[src/rtl/spi_mem_ctrl.sv]
// SPI frame <-> register-file transaction sequencer: command decode, write assembly, read serialisation.
// Optional inter-frame idle abort is built when SPI_MEM_TIMEOUT_EN is defined.
module spi_mem_ctrl #(
  parameter int FRAME_SIZE     = 8,
  parameter int DATA_WIDTH     = 32,
  parameter int ADDR_WIDTH     = 4,
  parameter int TIMEOUT_CYCLES = 1024
) (
  input  logic                  clk,
  input  logic                  reset_n,
  input  logic                  rx_valid,
  input  logic [FRAME_SIZE-1:0] rx_data,
  output logic                  tx_load,
  output logic [FRAME_SIZE-1:0] tx_data,
  output logic                  mem_we,
  output logic                  mem_re,
  output logic [ADDR_WIDTH-1:0] mem_addr,
  output logic [DATA_WIDTH-1:0] mem_wdata,
  input  logic [DATA_WIDTH-1:0] mem_rdata,
  output logic                  busy,
  output logic                  err
);

  localparam int DATA_BYTES = DATA_WIDTH / FRAME_SIZE;
  localparam int CNT_W      = $clog2(DATA_BYTES + 1);

  typedef enum logic [2:0] {
    IDLE    = 3'd0,
    WDATA   = 3'd1,
    COMMIT  = 3'd2,
    RD_REQ  = 3'd3,
    RD_WAIT = 3'd4,
    RDATA   = 3'd5
  } state_t;

  state_t                  state_q, state_d;
  logic [CNT_W-1:0]        byte_cnt_q, byte_cnt_d, byte_cnt_nxt;
  logic [ADDR_WIDTH-1:0]   addr_q, addr_d;
  logic [DATA_WIDTH-1:0]   wdata_q, wdata_d;
  logic [DATA_WIDTH-1:0]   rbuf_q, rbuf_d;
  logic [FRAME_SIZE-1:0]   tx_data_q, tx_data_d;
  logic                    err_q, overrun, tmo_hit;

  assign byte_cnt_nxt = byte_cnt_q + 1'b1;

`ifdef SPI_MEM_TIMEOUT_EN
  localparam int TMO_W = $clog2(TIMEOUT_CYCLES + 1);
  logic [TMO_W-1:0] tmo_q;
  logic             waiting;

  assign waiting = (state_q == WDATA) || (state_q == RDATA);
  assign tmo_hit = waiting && !rx_valid && (tmo_q == TMO_W'(TIMEOUT_CYCLES - 1));

  always_ff @(posedge clk or negedge reset_n) begin
    if (!reset_n)                 tmo_q <= '0;
    else if (rx_valid || !waiting) tmo_q <= '0;
    else                          tmo_q <= tmo_q + 1'b1;
  end
`else
  wire unused_tmo = (TIMEOUT_CYCLES > 0);
  assign tmo_hit = 1'b0;
`endif

  always_comb begin
    state_d    = state_q;
    byte_cnt_d = byte_cnt_q;
    addr_d     = addr_q;
    wdata_d    = wdata_q;
    rbuf_d     = rbuf_q;
    tx_data_d  = tx_data_q;
    tx_load    = 1'b0;
    mem_we     = 1'b0;
    mem_re     = 1'b0;
    overrun    = 1'b0;
    case (state_q)
      IDLE: begin
        if (rx_valid) begin
          addr_d     = rx_data[ADDR_WIDTH:1];
          byte_cnt_d = '0;
          state_d    = rx_data[0] ? WDATA : RD_REQ;
        end
      end
      WDATA: begin
        if (rx_valid) begin
          for (int i = 0; i < DATA_BYTES; i++)
            if (byte_cnt_q == CNT_W'(i)) wdata_d[i*FRAME_SIZE +: FRAME_SIZE] = rx_data;
          byte_cnt_d = byte_cnt_nxt;
          if (byte_cnt_q == CNT_W'(DATA_BYTES - 1)) begin
            byte_cnt_d = '0;
            state_d    = COMMIT;
          end
        end else if (tmo_hit) begin
          byte_cnt_d = '0;
          state_d    = IDLE;
        end
      end
      COMMIT: begin
        mem_we  = 1'b1;
        overrun = rx_valid;
        state_d = IDLE;
      end
      RD_REQ: begin
        mem_re  = 1'b1;
        overrun = rx_valid;
        state_d = RD_WAIT;
      end
      RD_WAIT: begin
        // Read data is only valid this cycle, so it feeds tx_data directly while rbuf captures it.
        overrun    = rx_valid;
        rbuf_d     = mem_rdata;
        tx_data_d  = mem_rdata[FRAME_SIZE-1:0];
        tx_load    = 1'b1;
        byte_cnt_d = '0;
        state_d    = RDATA;
      end
      RDATA: begin
        if (rx_valid) begin
          if (byte_cnt_q == CNT_W'(DATA_BYTES - 1)) begin
            byte_cnt_d = '0;
            state_d    = IDLE;
          end else begin
            byte_cnt_d = byte_cnt_nxt;
            tx_load    = 1'b1;
            for (int i = 0; i < DATA_BYTES; i++)
              if (byte_cnt_nxt == CNT_W'(i)) tx_data_d = rbuf_q[i*FRAME_SIZE +: FRAME_SIZE];
          end
        end else if (tmo_hit) begin
          byte_cnt_d = '0;
          state_d    = IDLE;
        end
      end
      default: begin
        byte_cnt_d = '0;
        state_d    = IDLE;
      end
    endcase
  end

  // State and data registers
  always_ff @(posedge clk or negedge reset_n) begin
    if (!reset_n) begin
      state_q    <= IDLE;
      byte_cnt_q <= '0;
      addr_q     <= '0;
      wdata_q    <= '0;
      rbuf_q     <= '0;
      tx_data_q  <= '0;
      err_q      <= 1'b0;
    end else begin
      state_q    <= state_d;
      byte_cnt_q <= byte_cnt_d;
      addr_q     <= addr_d;
      wdata_q    <= wdata_d;
      rbuf_q     <= rbuf_d;
      tx_data_q  <= tx_data_d;
      err_q      <= overrun | tmo_hit;
    end
  end

  assign tx_data   = tx_data_d;
  assign mem_addr  = addr_q;
  assign mem_wdata = wdata_q;
  assign busy      = (state_q != IDLE);
  assign err       = err_q;

endmodule

[config.mk]
export PLATFORM = asap7
export DESIGN_NAME = spi_mem_ctrl
export DESIGN_NICKNAME = d
export VERILOG_FILES = /design/src/rtl/spi_mem_ctrl.sv
export SDC_FILE = /design/constraint.sdc
export NUM_CORES = 1
export LEC_CHECK = 0
export BUFFER_PORTS_ARGS = -buffer_cell BUFx3_ASAP7_75t_R
export CAP_MARGIN = 20
export CORE_ASPECT_RATIO = 1.4
export CORE_MARGIN = 1
export CORE_UTILIZATION = 56
export CORNER = TC
export DETAILED_ROUTE_END_ITERATION = 8
export GPL_ROUTABILITY_DRIVEN = 0
export PLACE_DENSITY = 0.78
export RECOVER_POWER = 25
export SYNTH_ARGS = -nofsm -noshare
export SYNTH_HDL_FRONTEND = slang
export SYNTH_SLANG_ARGS = --single-unit
[constraint.sdc]
# times in ps, capacitances in fF
create_clock -name clk -period 475 [get_ports clk]
set_clock_uncertainty 10 [all_clocks]
set_input_delay 142.5 -clock clk [delete_from_list [all_inputs] [get_ports clk]]
set_output_delay 142.5 -clock clk [all_outputs]
set_load 0.5 [all_outputs]
=== Word-level counts from Yosys, hierarchy flattened ===
Index checks and enable logic that the tools add are counted.

* $add $sub $neg: 1
* Eq/ne operators: 17
* Multiplexer cells: 24
* Bitwise logic cells: 1
* Reductions and logical operators: 14

{| class="wikitable"
|+ Operators by type and width
! operator !! number
|-
| two-way mux 8 bit || 6
|-
| two-way mux 3 bit || 8
|-
| == test 3 x 2 -> 1 bit, second input constant || 6
|-
| case mux 8 bit (2 select lines) || 1
|-
| case mux 3 bit (5 select lines) || 1
|-
| AND reduction 3 bit || 5
|-
| != test 2 bit, second input constant || 5
|-
| == test 3 x 1 -> 1 bit, second input constant || 3
|-
| logical NOT 3 bit || 3
|-
| case mux 3 bit (3 select lines) || 1
|-
| == test 3 bit, second input constant || 2
|-
| two-way mux 1 bit || 5
|-
| AND reduction 5 bit || 1
|-
| OR reduction 2 bit || 2
|-
| adder 3 x 1 -> 3 bit, second input constant || 1
|-
| nonzero test 3 bit || 1
|-
| OR reduction 3 bit || 1
|-
| two-way mux 2 bit || 1
|-
| != test 2 x 1 -> 1 bit, second input constant || 1
|-
| case mux 1 bit (2 select lines) || 1
|-
| AND reduction 2 bit || 1
|-
| NOT 1 bit || 1
|}

* Register bits: 83
* Input bits: 43

=== Depth between registers and ports, before layout ===
Gate-level depths: netlist (run 1).

* Depth in word-level cells: 9
* Mapped depth: 7

=== Worst setup path after synthesis (run 1) ===
Ideal clock, no wire load.

* Path kind: input-to-output
* From: input port rx_valid
* To: output port tx_data[0]
* Arrival time: 283.0 ps
* Data required time: 322.5 ps
* Slack: 39.5 ps
* Cell stages on the path: 5
* Path buffers: 1
* Cell sequence: BUFx6f -> INVx2 -> OR4x1 -> AO221x1 -> OAI21x1

* Cells in the longest elaborated chain, start to end: 2

{| class="wikitable"
|+ Ends and longest elaborated chain
! item !! line !! RTL
|-
| from (decl) || 11 || <nowiki>input logic rx_valid,</nowiki>
|-
| two-way mux 8 bit || 117 || <nowiki>if (rx_valid) begin</nowiki>
|-
| case mux 8 bit (2 select lines) || 75 || <nowiki>case (state_q)</nowiki>
|-
| to (decl) || 14 || <nowiki>output logic [FRAME_SIZE-1:0] tx_data,</nowiki>
|}

No other way between the ends.

=== Worst setup path in the final report (run 1) ===
* From: register byte_cnt_q[0]
* To: output port tx_data[1]

* Cells in the longest elaborated chain, start to end: 9

{| class="wikitable"
|+ Ends and longest elaborated chain
! item !! line !! RTL
|-
| from (decl) || 37 || <nowiki>logic [CNT_W-1:0] byte_cnt_q, byte_cnt_d, byte_cnt_nxt;</nowiki>
|-
| from (signal assigned) || 151 || <nowiki>byte_cnt_q <= byte_cnt_d;</nowiki>
|-
| adder 3 x 1 -> 3 bit || 44 || <nowiki>assign byte_cnt_nxt = byte_cnt_q + 1'b1;</nowiki>
|-
| logical NOT 3 bit || 125 || <nowiki>if (byte_cnt_nxt == CNT_W'(i)) tx_data_d = rbuf_q[i*FRAME_SIZE +: FRAME_SIZE];</nowiki>
|-
| two-way mux 8 bit (4 in series) || 125 ||
|-
| two-way mux 8 bit (*) || 118 || <nowiki>if (byte_cnt_q == CNT_W'(DATA_BYTES - 1)) begin</nowiki>
|-
| two-way mux 8 bit (*) || 117 ||
|-
| case mux 8 bit (2 select lines) (*) || 75 ||
|}

Every way passes the cells marked *; elsewhere a longest branch is shown, timed or not.

==> metrics.cfg, run 1 <==
[outcome]
status = finished, final reports clean

[synthesis]
synth_flop_cell = DFFASRHQNx1
synth_area_leader_cell = DFFASRHQNx1
yosysMostFrequentCell = DFFASRHQNx1
syn_area_per_cell_um2 = 0.148
syn_inst = 420
synth_area_leaders = DFFASRHQNx1 51%, OA21x2 7.4%, OAI21x1 7.3%
synth_area_um2 = 62.1
ys_warn_count = 1
synth_top_area_frac = 0.507
synth_cell_types = 31
yosys-top-cells-count = 83 x DFFASRHQNx1, 52 x INVx1, 45 x OA21x2
synth-seq-cells = 83
async_reset_ff_frac = 1.00
ys_seq_area_frac = 0.507

[clocking]
htreeDepth = 3
ctsHoldBuffers = 0
cts.path.max_buffers = 2
clock_sinks = 83
cts_buffers = 9
cts_tree = built
cts_root_buffer = BUFx4
path_clk_slew_ps = 24
clk_latency_ps = 63

[cells_and_area]
area_delta_synth_final_pct = 25.0
n_antenna_cell = 0
multi_input_area_um2 = 25.7
final_util = 0.721
drive_gt1_frac = 0.333
nets = 639
regArea_um2 = 31.5
final_cells = 691
nFillCells = 584

[critical_path]
critical_path.max_fanout = 48
worst_setup_path_start_kind = flip-flop
cp_data_required_time_ps = 323
cp_num_buf_inv = 2
cp.arrival_ps = 312
criticalPathCategory = reg -> out
crit_slowest_cell = DFFASRHQNx1
critPathTopFamily = compound AO/OA/AOI/OAI gates
endpoint_kind = primary output
max_stage_delay_ps = 63
worstPathCellList = BUFx8 > NOR2x2 > AO21x1 > AO32x1 > OAI21x1 > BUFx3

[power_and_ir_drop]
power_density_nw_per_um2 = 14100
max-vdd-ir-drop_mv = 3.62
p_leak_nw = 53.5

[drt]
top_layer = M5
vias = 4466
drt_wl_total_mm = 1.32
wl_m2_um = 417
drtPass1Iterations = 3
routedWlPerCell_um = 1.90
first_iter_violations = 116
wl_m3_um = 726
wl_m4_um = 121
ant_nets = 0
drc_errors = 0
viasPerCell = 6.46

[floorplanning]
ios = 92
core_area_um2 = 108
chipHeight_um = 14.5
rows = 45
die_x_um = 10.9
initial_core_util = 0.577
die_area_um2 = 157

[timing]
tns_ps = 0
fmax_mhz = 2150
hold_violations = 0
setup_violations = 0
worst_slew_pin_slew_ps = 236
relSlewSlack = 0.264
rsz0062_at_grt = no
period_share = 0.979
drv_slew = 0
min_period_ps = 465

[global_routing]
overflow = 0
grt_pass1_wl_mm = 2.11
first_global_vias = 4243
grt_max_degree = 51
track_usage = 0.105

[hold_path]
hold_class = reg -> reg

[place]
hpwl_um = 995
dp_cells = 669
io_buffers = 91

[job]
max-cap-violations = 0

-- worst paths after layout --
kind / from / to / slack (ps) / cells past startpoint
min in group asynchronous: reset_n / mem_wdata[15] / 102 / 1
worst min register to register: rbuf_q[31] / rbuf_q[31] / 46 / 1
worst max-delay path: byte_cnt_q[0] / tx_data[1] / 10 / 6
max in group asynchronous: reset_n / mem_wdata[21] / 176 / 2
worst max register to register: byte_cnt_q[1] / mem_wdata[4] / 153 / 5
worst min-delay path: rbuf_q[31] / rbuf_q[31] / 46 / 1
-- cells by family after synthesis --
family | after synthesis | share of synthesized area
flops | 83 | 0.507
compound gates | 129 | 0.225
other cells | 1 | 0.000705
buf+inv | 82 | 0.0797
simple gates | 125 | 0.187
-- area by class of cell --
| cell class | instances | area share |
|---|---|---|
| tap | 90 | 0.0338 |
| clock inverter | 2 | 0.00226 |
| clock buffer | 14 | 0.0226 |
| timing repair buffer | 110 | 0.125 |
| inverter | 55 | 0.0320 |
| tie | 83 | 0.0468 |
| multi-input combinational | 254 | 0.332 |
| sequential | 83 | 0.406 |
-- per-layer routing --
metal	GRT usage	up-vias
M6	0	0
M5	0.0355	0
M3	0.231	287
M7	0	-
M2	0.211	2445
M1	-	1681
M4	0.0302	53
-- sequential cells by signal, indices dropped and copies added, names as in the netlist --
signal,cells
byte_cnt_q,3
err,1
mem_addr,4
mem_wdata,32
rbuf_q,32
state_q,3
tx_data_q,8
-- timing repair --
item | CTS | global route
pin swaps | 0 | 0
gates resized for setup | 2 | 3
endpoints found under the setup margin | 8 | 8
setup buffers | 5 | 1
-- cell usage in the layout (no fill, tap or decap), types with 5 or more instances in the layout --
cell,instances
BUFx3,107
AO21x1,32
DFFASRHQNx1,83
INVx1,51
OA21x2,45
NOR2x1,5
OR3x1,38
OR2x2,7
AND2x2,5
BUFx4,9
NAND2x1,36
AND3x1,14
OAI21x1,39
AND4x1,6
TIEHIx1,83
-- power breakdown --
group          internal (mW)  leakage [nW]  switching (mW)
clock                 0.0697          2.44          0.0696
combinational          0.285          36.7           0.258
sequential             0.348          14.4          0.0667
-- metrics by stage --
step                hold WS [ps]  total power [mW]  cell area, µm²  setup WS (ps)
floorplan                   44.0             0.804            65.6           39.5
global placement            46.1             0.943            75.0           18.9
detailed placement          46.3             0.951            75.0           15.7
CTS                         45.4              1.10            77.5           5.14
global route                47.6              1.13            77.5          0.390
finish                      45.5              1.10            77.5           10.2
Note: power is estimated with default switching activity, not from simulation.
==> run 2, diff against run 1 <==
--- a/config.mk
+++ b/config.mk
@@ -9,12 +9,11 @@
 export CAP_MARGIN = 20
 export CORE_ASPECT_RATIO = 1.4
 export CORE_MARGIN = 1
-export CORE_UTILIZATION = 56
+export CORE_UTILIZATION = 61
 export CORNER = TC
 export DETAILED_ROUTE_END_ITERATION = 8
 export GPL_ROUTABILITY_DRIVEN = 0
-export PLACE_DENSITY = 0.78
-export RECOVER_POWER = 25
+export PLACE_DENSITY = 0.84
 export SYNTH_ARGS = -nofsm -noshare
 export SYNTH_HDL_FRONTEND = slang
 export SYNTH_SLANG_ARGS = --single-unit
==> constraint.sdc (replaced) <==
# times in ps, capacitances in fF
create_clock -name clk -period 575 [get_ports clk]
set_clock_uncertainty 10 [all_clocks]
set_input_delay 172.5 -clock clk [delete_from_list [all_inputs] [get_ports clk]]
set_output_delay 172.5 -clock clk [all_outputs]
set_load 0.5 [all_outputs]
==> run 2 against run 1 <==
Non-clock buffer count decreased by 13. Combinational power decreased by 22%. Wire length down 1.2%. Die area decreased by 6.9%. First-iteration DRC count is 31% higher. Critical path type is now in -> out. Largest power group unchanged. Highest routed layer unchanged.
==> metrics.cfg, run 2 (synthesis gave the netlist of run 1 again) <==
[floorplanning]
core_area_um2 = 98.4
initial_core_util = 0.630
ios = 92
die_x_um = 10.5
die_area_um2 = 147
rows = 43
chipHeight_um = 13.9

[critical_path]
worstPathCellList = BUFx3 > INVx2 > OR4x1 > AO221x1 > OAI21x1 > BUFx3
max_stage_delay_ps = 68
cp_data_required_time_ps = 393
endpoint_kind = primary output
critPathLaunch = rx_valid
cp.arrival_ps = 371
worstReg2RegEnd = rbuf_q[26]
worst_setup_path_start_kind = input port
rr_startpoint = state_q[0]
criticalPathCategory = in -> out
crit_slowest_cell = OR4x1
rrSetupSlack_ps = 170
critPathMostFrequentCell = BUFx3
rr_worst_depth = 5
critical_path.max_fanout = 10

[power_and_ir_drop]
p_leak_nw = 52.3
power_density_nw_per_um2 = 11600
max-vdd-ir-drop_mv = 4.77

[global_routing]
grt_max_degree = 43
overflow = 0
first_global_vias = 4335
grt_pass1_wl_mm = 2.09
track_usage = 0.113

[timing]
relSlewSlack = 0.555
fmax_mhz = 1810
tns_ps = 0
period_share = 0.963
rsz0062_at_grt = no
whs_ps = 45.1
hold_violations = 0
worst_slew_pin_slew_ps = 142
drv_slew = 0
min_period_ps = 553
setup_violations = 0

[place]
hpwl_um = 972
io_buffers = 91

[hold_path]
hold_class = reg -> reg
hp-start = rbuf_q[24]
holdPathEnd = rbuf_q[24]
hold_depth = 1

[cells_and_area]
n_antenna_cell = 0
drive_gt1_frac = 0.311
final_cell_mix = 95 x BUFx3, 83 x DFFASRHQNx1, 83 x TIEHIx1
area_delta_synth_final_pct = 23.3
nets = 626
regArea_um2 = 31.5
nFillCells = 506
final_common_cell = BUFx3
multi_input_area_um2 = 25.6

[drt]
vias = 4537
wl_m2_um = 377
viasPerCell = 6.73
wl_m4_um = 158
ant_nets = 0
drt_wl_total_mm = 1.30
drc_errors = 0
routedWlPerCell_um = 1.93
wl_m3_um = 717
first_iter_violations = 152
drtPass1Iterations = 4

[clocking]
cts_buffers = 9
cts_tree = built
clk_latency_ps = 65
cts_setup_buffers = 0
cts.path.max_buffers = 2
cts.repair.resized = 0
clock_sinks = 83
htreeDepth = 3
cts_root_buffer = BUFx4
path_clk_slew_ps = 24
ctsHoldBuffers = 0

[outcome]
status = finished, final reports clean

[job]
max-cap-violations = 0

-- run 2: worst max-delay path, delay by kind of cell --
family / cells / cell delay [ps]
compound gates: 2 / 61
buf+inv: 3 / 65
simple gates: 1 / 68
-- run 2: layout make-up --
class	count	share of cell area
clock buffer	14	0.0229
clock inverter	2	0.00229
inverter	55	0.0322
multi-input combinational	254	0.335
sequential	83	0.411
tap	86	0.0328
tie	83	0.0475
timing repair buffer	97	0.116
-- run 2: how the worst max path moves through the flow --
stage | endpoint | cells past startpoint
5_1_grt | tx_data[7] | 6
2_1_floorplan | tx_data[0] | 5
4_1_cts | tx_data[7] | 6
3_5_place_dp | tx_data[7] | 6
3_3_place_gp | tx_data[0] | 6
6_report | tx_data[7] | 6
-- run 2: metrics by stage --
stage	utilization	cells	total power, mW	worst slack, ps	area, µm²
3_3_place_gp	0.753	657	0.770	29.3	74.1
6_report	0.777	674	0.889	21.5	76.5
2_1_floorplan	-	502	0.664	79.5	65.6
4_1_cts	0.777	674	0.890	26.5	76.5
3_5_place_dp	0.758	658	0.778	26.7	74.6
5_1_grt	0.777	674	0.920	19.0	76.5
-- run 2: routing by layer --
layer  vias to the layer above  GRT usage  share of wire
M3                         361      0.251           0.55
M4                          64     0.0391           0.12
M1                        1655          -              -
M2                        2457      0.224           0.29
M6                           0          0              0
M5                           0     0.0353          0.035
M7                           -          0              0
-- run 2: power by group --
group	internal, mW	switching (mW)	total [mW]
sequential	0.287	0.0603	0.348
combinational	0.223	0.203	0.426
clock	0.0575	0.0580	0.116
total	0.568	0.321	0.889
==> run 3, diff against run 2 <==
--- a/config.mk
+++ b/config.mk
@@ -8,7 +8,7 @@
 export BUFFER_PORTS_ARGS = -buffer_cell BUFx3_ASAP7_75t_R
 export CAP_MARGIN = 20
 export CORE_ASPECT_RATIO = 1.4
-export CORE_MARGIN = 1
+export CORE_MARGIN = 0.5
 export CORE_UTILIZATION = 61
 export CORNER = TC
 export DETAILED_ROUTE_END_ITERATION = 8
==> run 3 against run 2 <==
Via count rose by 0.33%. Critical path depth fell by 1. Clock power fell by 11%. Cell count rose by 0.30%. Sequential power rose by 1%. Flip-flop and latch count did not move. First-iteration DRC count fell by 24%. Design area fell by 0.76%. Non-clock buffer count did not move. Largest power group unchanged.
==> metrics.cfg, run 3 (synthesis gave the netlist of run 1 again) <==
[cells_and_area]
final_cell_mix = 96 x BUFx3, 83 x DFFASRHQNx1, 83 x TIEHIx1
nets = 626
n_antenna_cell = 0
drive_gt1_frac = 0.311
nFillCells = 527
regArea_um2 = 31.5
design_area_um2 = 75.9
area_delta_synth_final_pct = 22.3
final_common_cell = BUFx3
multi_input_area_um2 = 25.6

[timing]
period_share = 0.972
fin_ws_ps = 15.9
min_period_ps = 559
whs_ps = 45.9
relSlewSlack = 0.351
worst_slew_pin_slew_ps = 208
fmax_mhz = 1790
drv_slew = 0
tns_ps = 0
rsz0062_at_grt = no
hold_violations = 0
setup_violations = 0

[place]
placed_area_um2 = 74.3
hpwl_um = 927
pre_cts_ws_ps = 28.8
io_buffers = 91

[clocking]
path_clk_slew_ps = 25
htreeDepth = 3
cts.path.max_buffers = 2
cts_setup_buffers = 0
clk_latency_ps = 65
cts.repair.resized = 0
clock_sinks = 83
cts_buffers = 9
cts_tree = built
cts_root_buffer = BUFx4
ctsHoldBuffers = 0

[critical_path]
endpoint_kind = primary output
critical_path.max_fanout = 18
worst_setup_path_start_kind = flip-flop
cp.arrival_ps = 377
cp_data_required_time_ps = 393
criticalPathCategory = reg -> out

[global_routing]
grt_max_degree = 63
grt_pass1_wl_mm = 2.00
track_usage = 0.132
first_global_vias = 4221
overflow = 0

[power_and_ir_drop]
p_sw_frac = 0.371
clkPwrFrac = 0.117
p_leak_nw = 51.2
power.share.sequential = 0.403
p_int_mw = 0.552
netSwitchingPower_mw = 0.325
power_density_nw_per_um2 = 11600
p_comb_frac = 0.480
max-vdd-ir-drop_mv = 2.98

[drt]
ant_nets = 0
routedWlPerCell_um = 1.84
drt_wl_total_mm = 1.25
drc_errors = 0
viasPerCell = 6.73
drtPass1Iterations = 4
first_iter_violations = 115
vias = 4552

[job]
max-cap-violations = 0

[floorplanning]
ios = 92
core_area_um2 = 101
chipHeight_um = 12.9
die_area_um2 = 123
initial_core_util = 0.616
die_x_um = 9.52
rows = 44

[hold_path]
hold_class = reg -> reg

[outcome]
status = finished, final reports clean

run 3: cell count changes in the layout (fill, tap and decap cells not counted):
cell and delta:
BUFx3 +1, INVx6 +1, BUFx8 -2, BUFx10 -1, BUFx24 -1, INVx3 +2
run 3: per-stage QoR:
stage                     total power [mW]   util  std cells
final                                0.877  0.754        676
after global routing                 0.907  0.754        676
after CTS                            0.876  0.754        676
after detailed placement             0.776  0.737        660
after global placement               0.768  0.737        660
after floorplan                      0.664      -        502
run 3: final timing paths:
path	from	to	slack, ps	depth (start not counted)
worst max-delay path	byte_cnt_q[1]	tx_data[2]	16	5
worst min-delay path	rbuf_q[28]	rbuf_q[28]	46	1
worst max register to register	state_q[0]	rbuf_q[29]	164	5
worst min register to register	rbuf_q[28]	rbuf_q[28]	46	1
max in group asynchronous	reset_n	rbuf_q[22]	318	2
min in group asynchronous	reset_n	mem_addr[2]	116	1
run 3: cell type report:
class	count	area share
Inverter	55	0.0325
Tie cell	83	0.0478
Timing Repair Buffer	97	0.113
Multi-Input combinational cell	254	0.337
Clock inverter	5	0.00576
Clock buffer	11	0.0158
Tap cell	88	0.0338
Sequential cell	83	0.415
run 3: power by group through the flow:
| stage | logic, mW | clock network (mW) | registers [mW] |
|---|---|---|---|
| final | 0.422 | 0.103 | 0.353 |
| after global routing | 0.440 | 0.109 | 0.358 |
| after CTS | 0.420 | 0.103 | 0.353 |
| after detailed placement | 0.418 | 0 | 0.358 |
| after global placement | 0.411 | 0 | 0.356 |
| after floorplan | 0.327 | 0 | 0.337 |
run 3: metal layers:
layer | vias to the layer above | wire length (µm) | global-route usage
M7 | - | 0 | 0
M6 | 0 | 0 | 0
M5 | 0 | 55 | 0.0510
M4 | 65 | 117 | 0.0289
M3 | 361 | 696 | 0.289
M2 | 2471 | 377 | 0.276
M1 | 1655 | - | -
run 3: worst max-delay path, stage by stage (launching register included):
cell         delay [ps]
DFFASRHQNx1         102
INVx2                62
AND3x1               66
AOI221x1             29
AO21x1               30
BUFx3                20
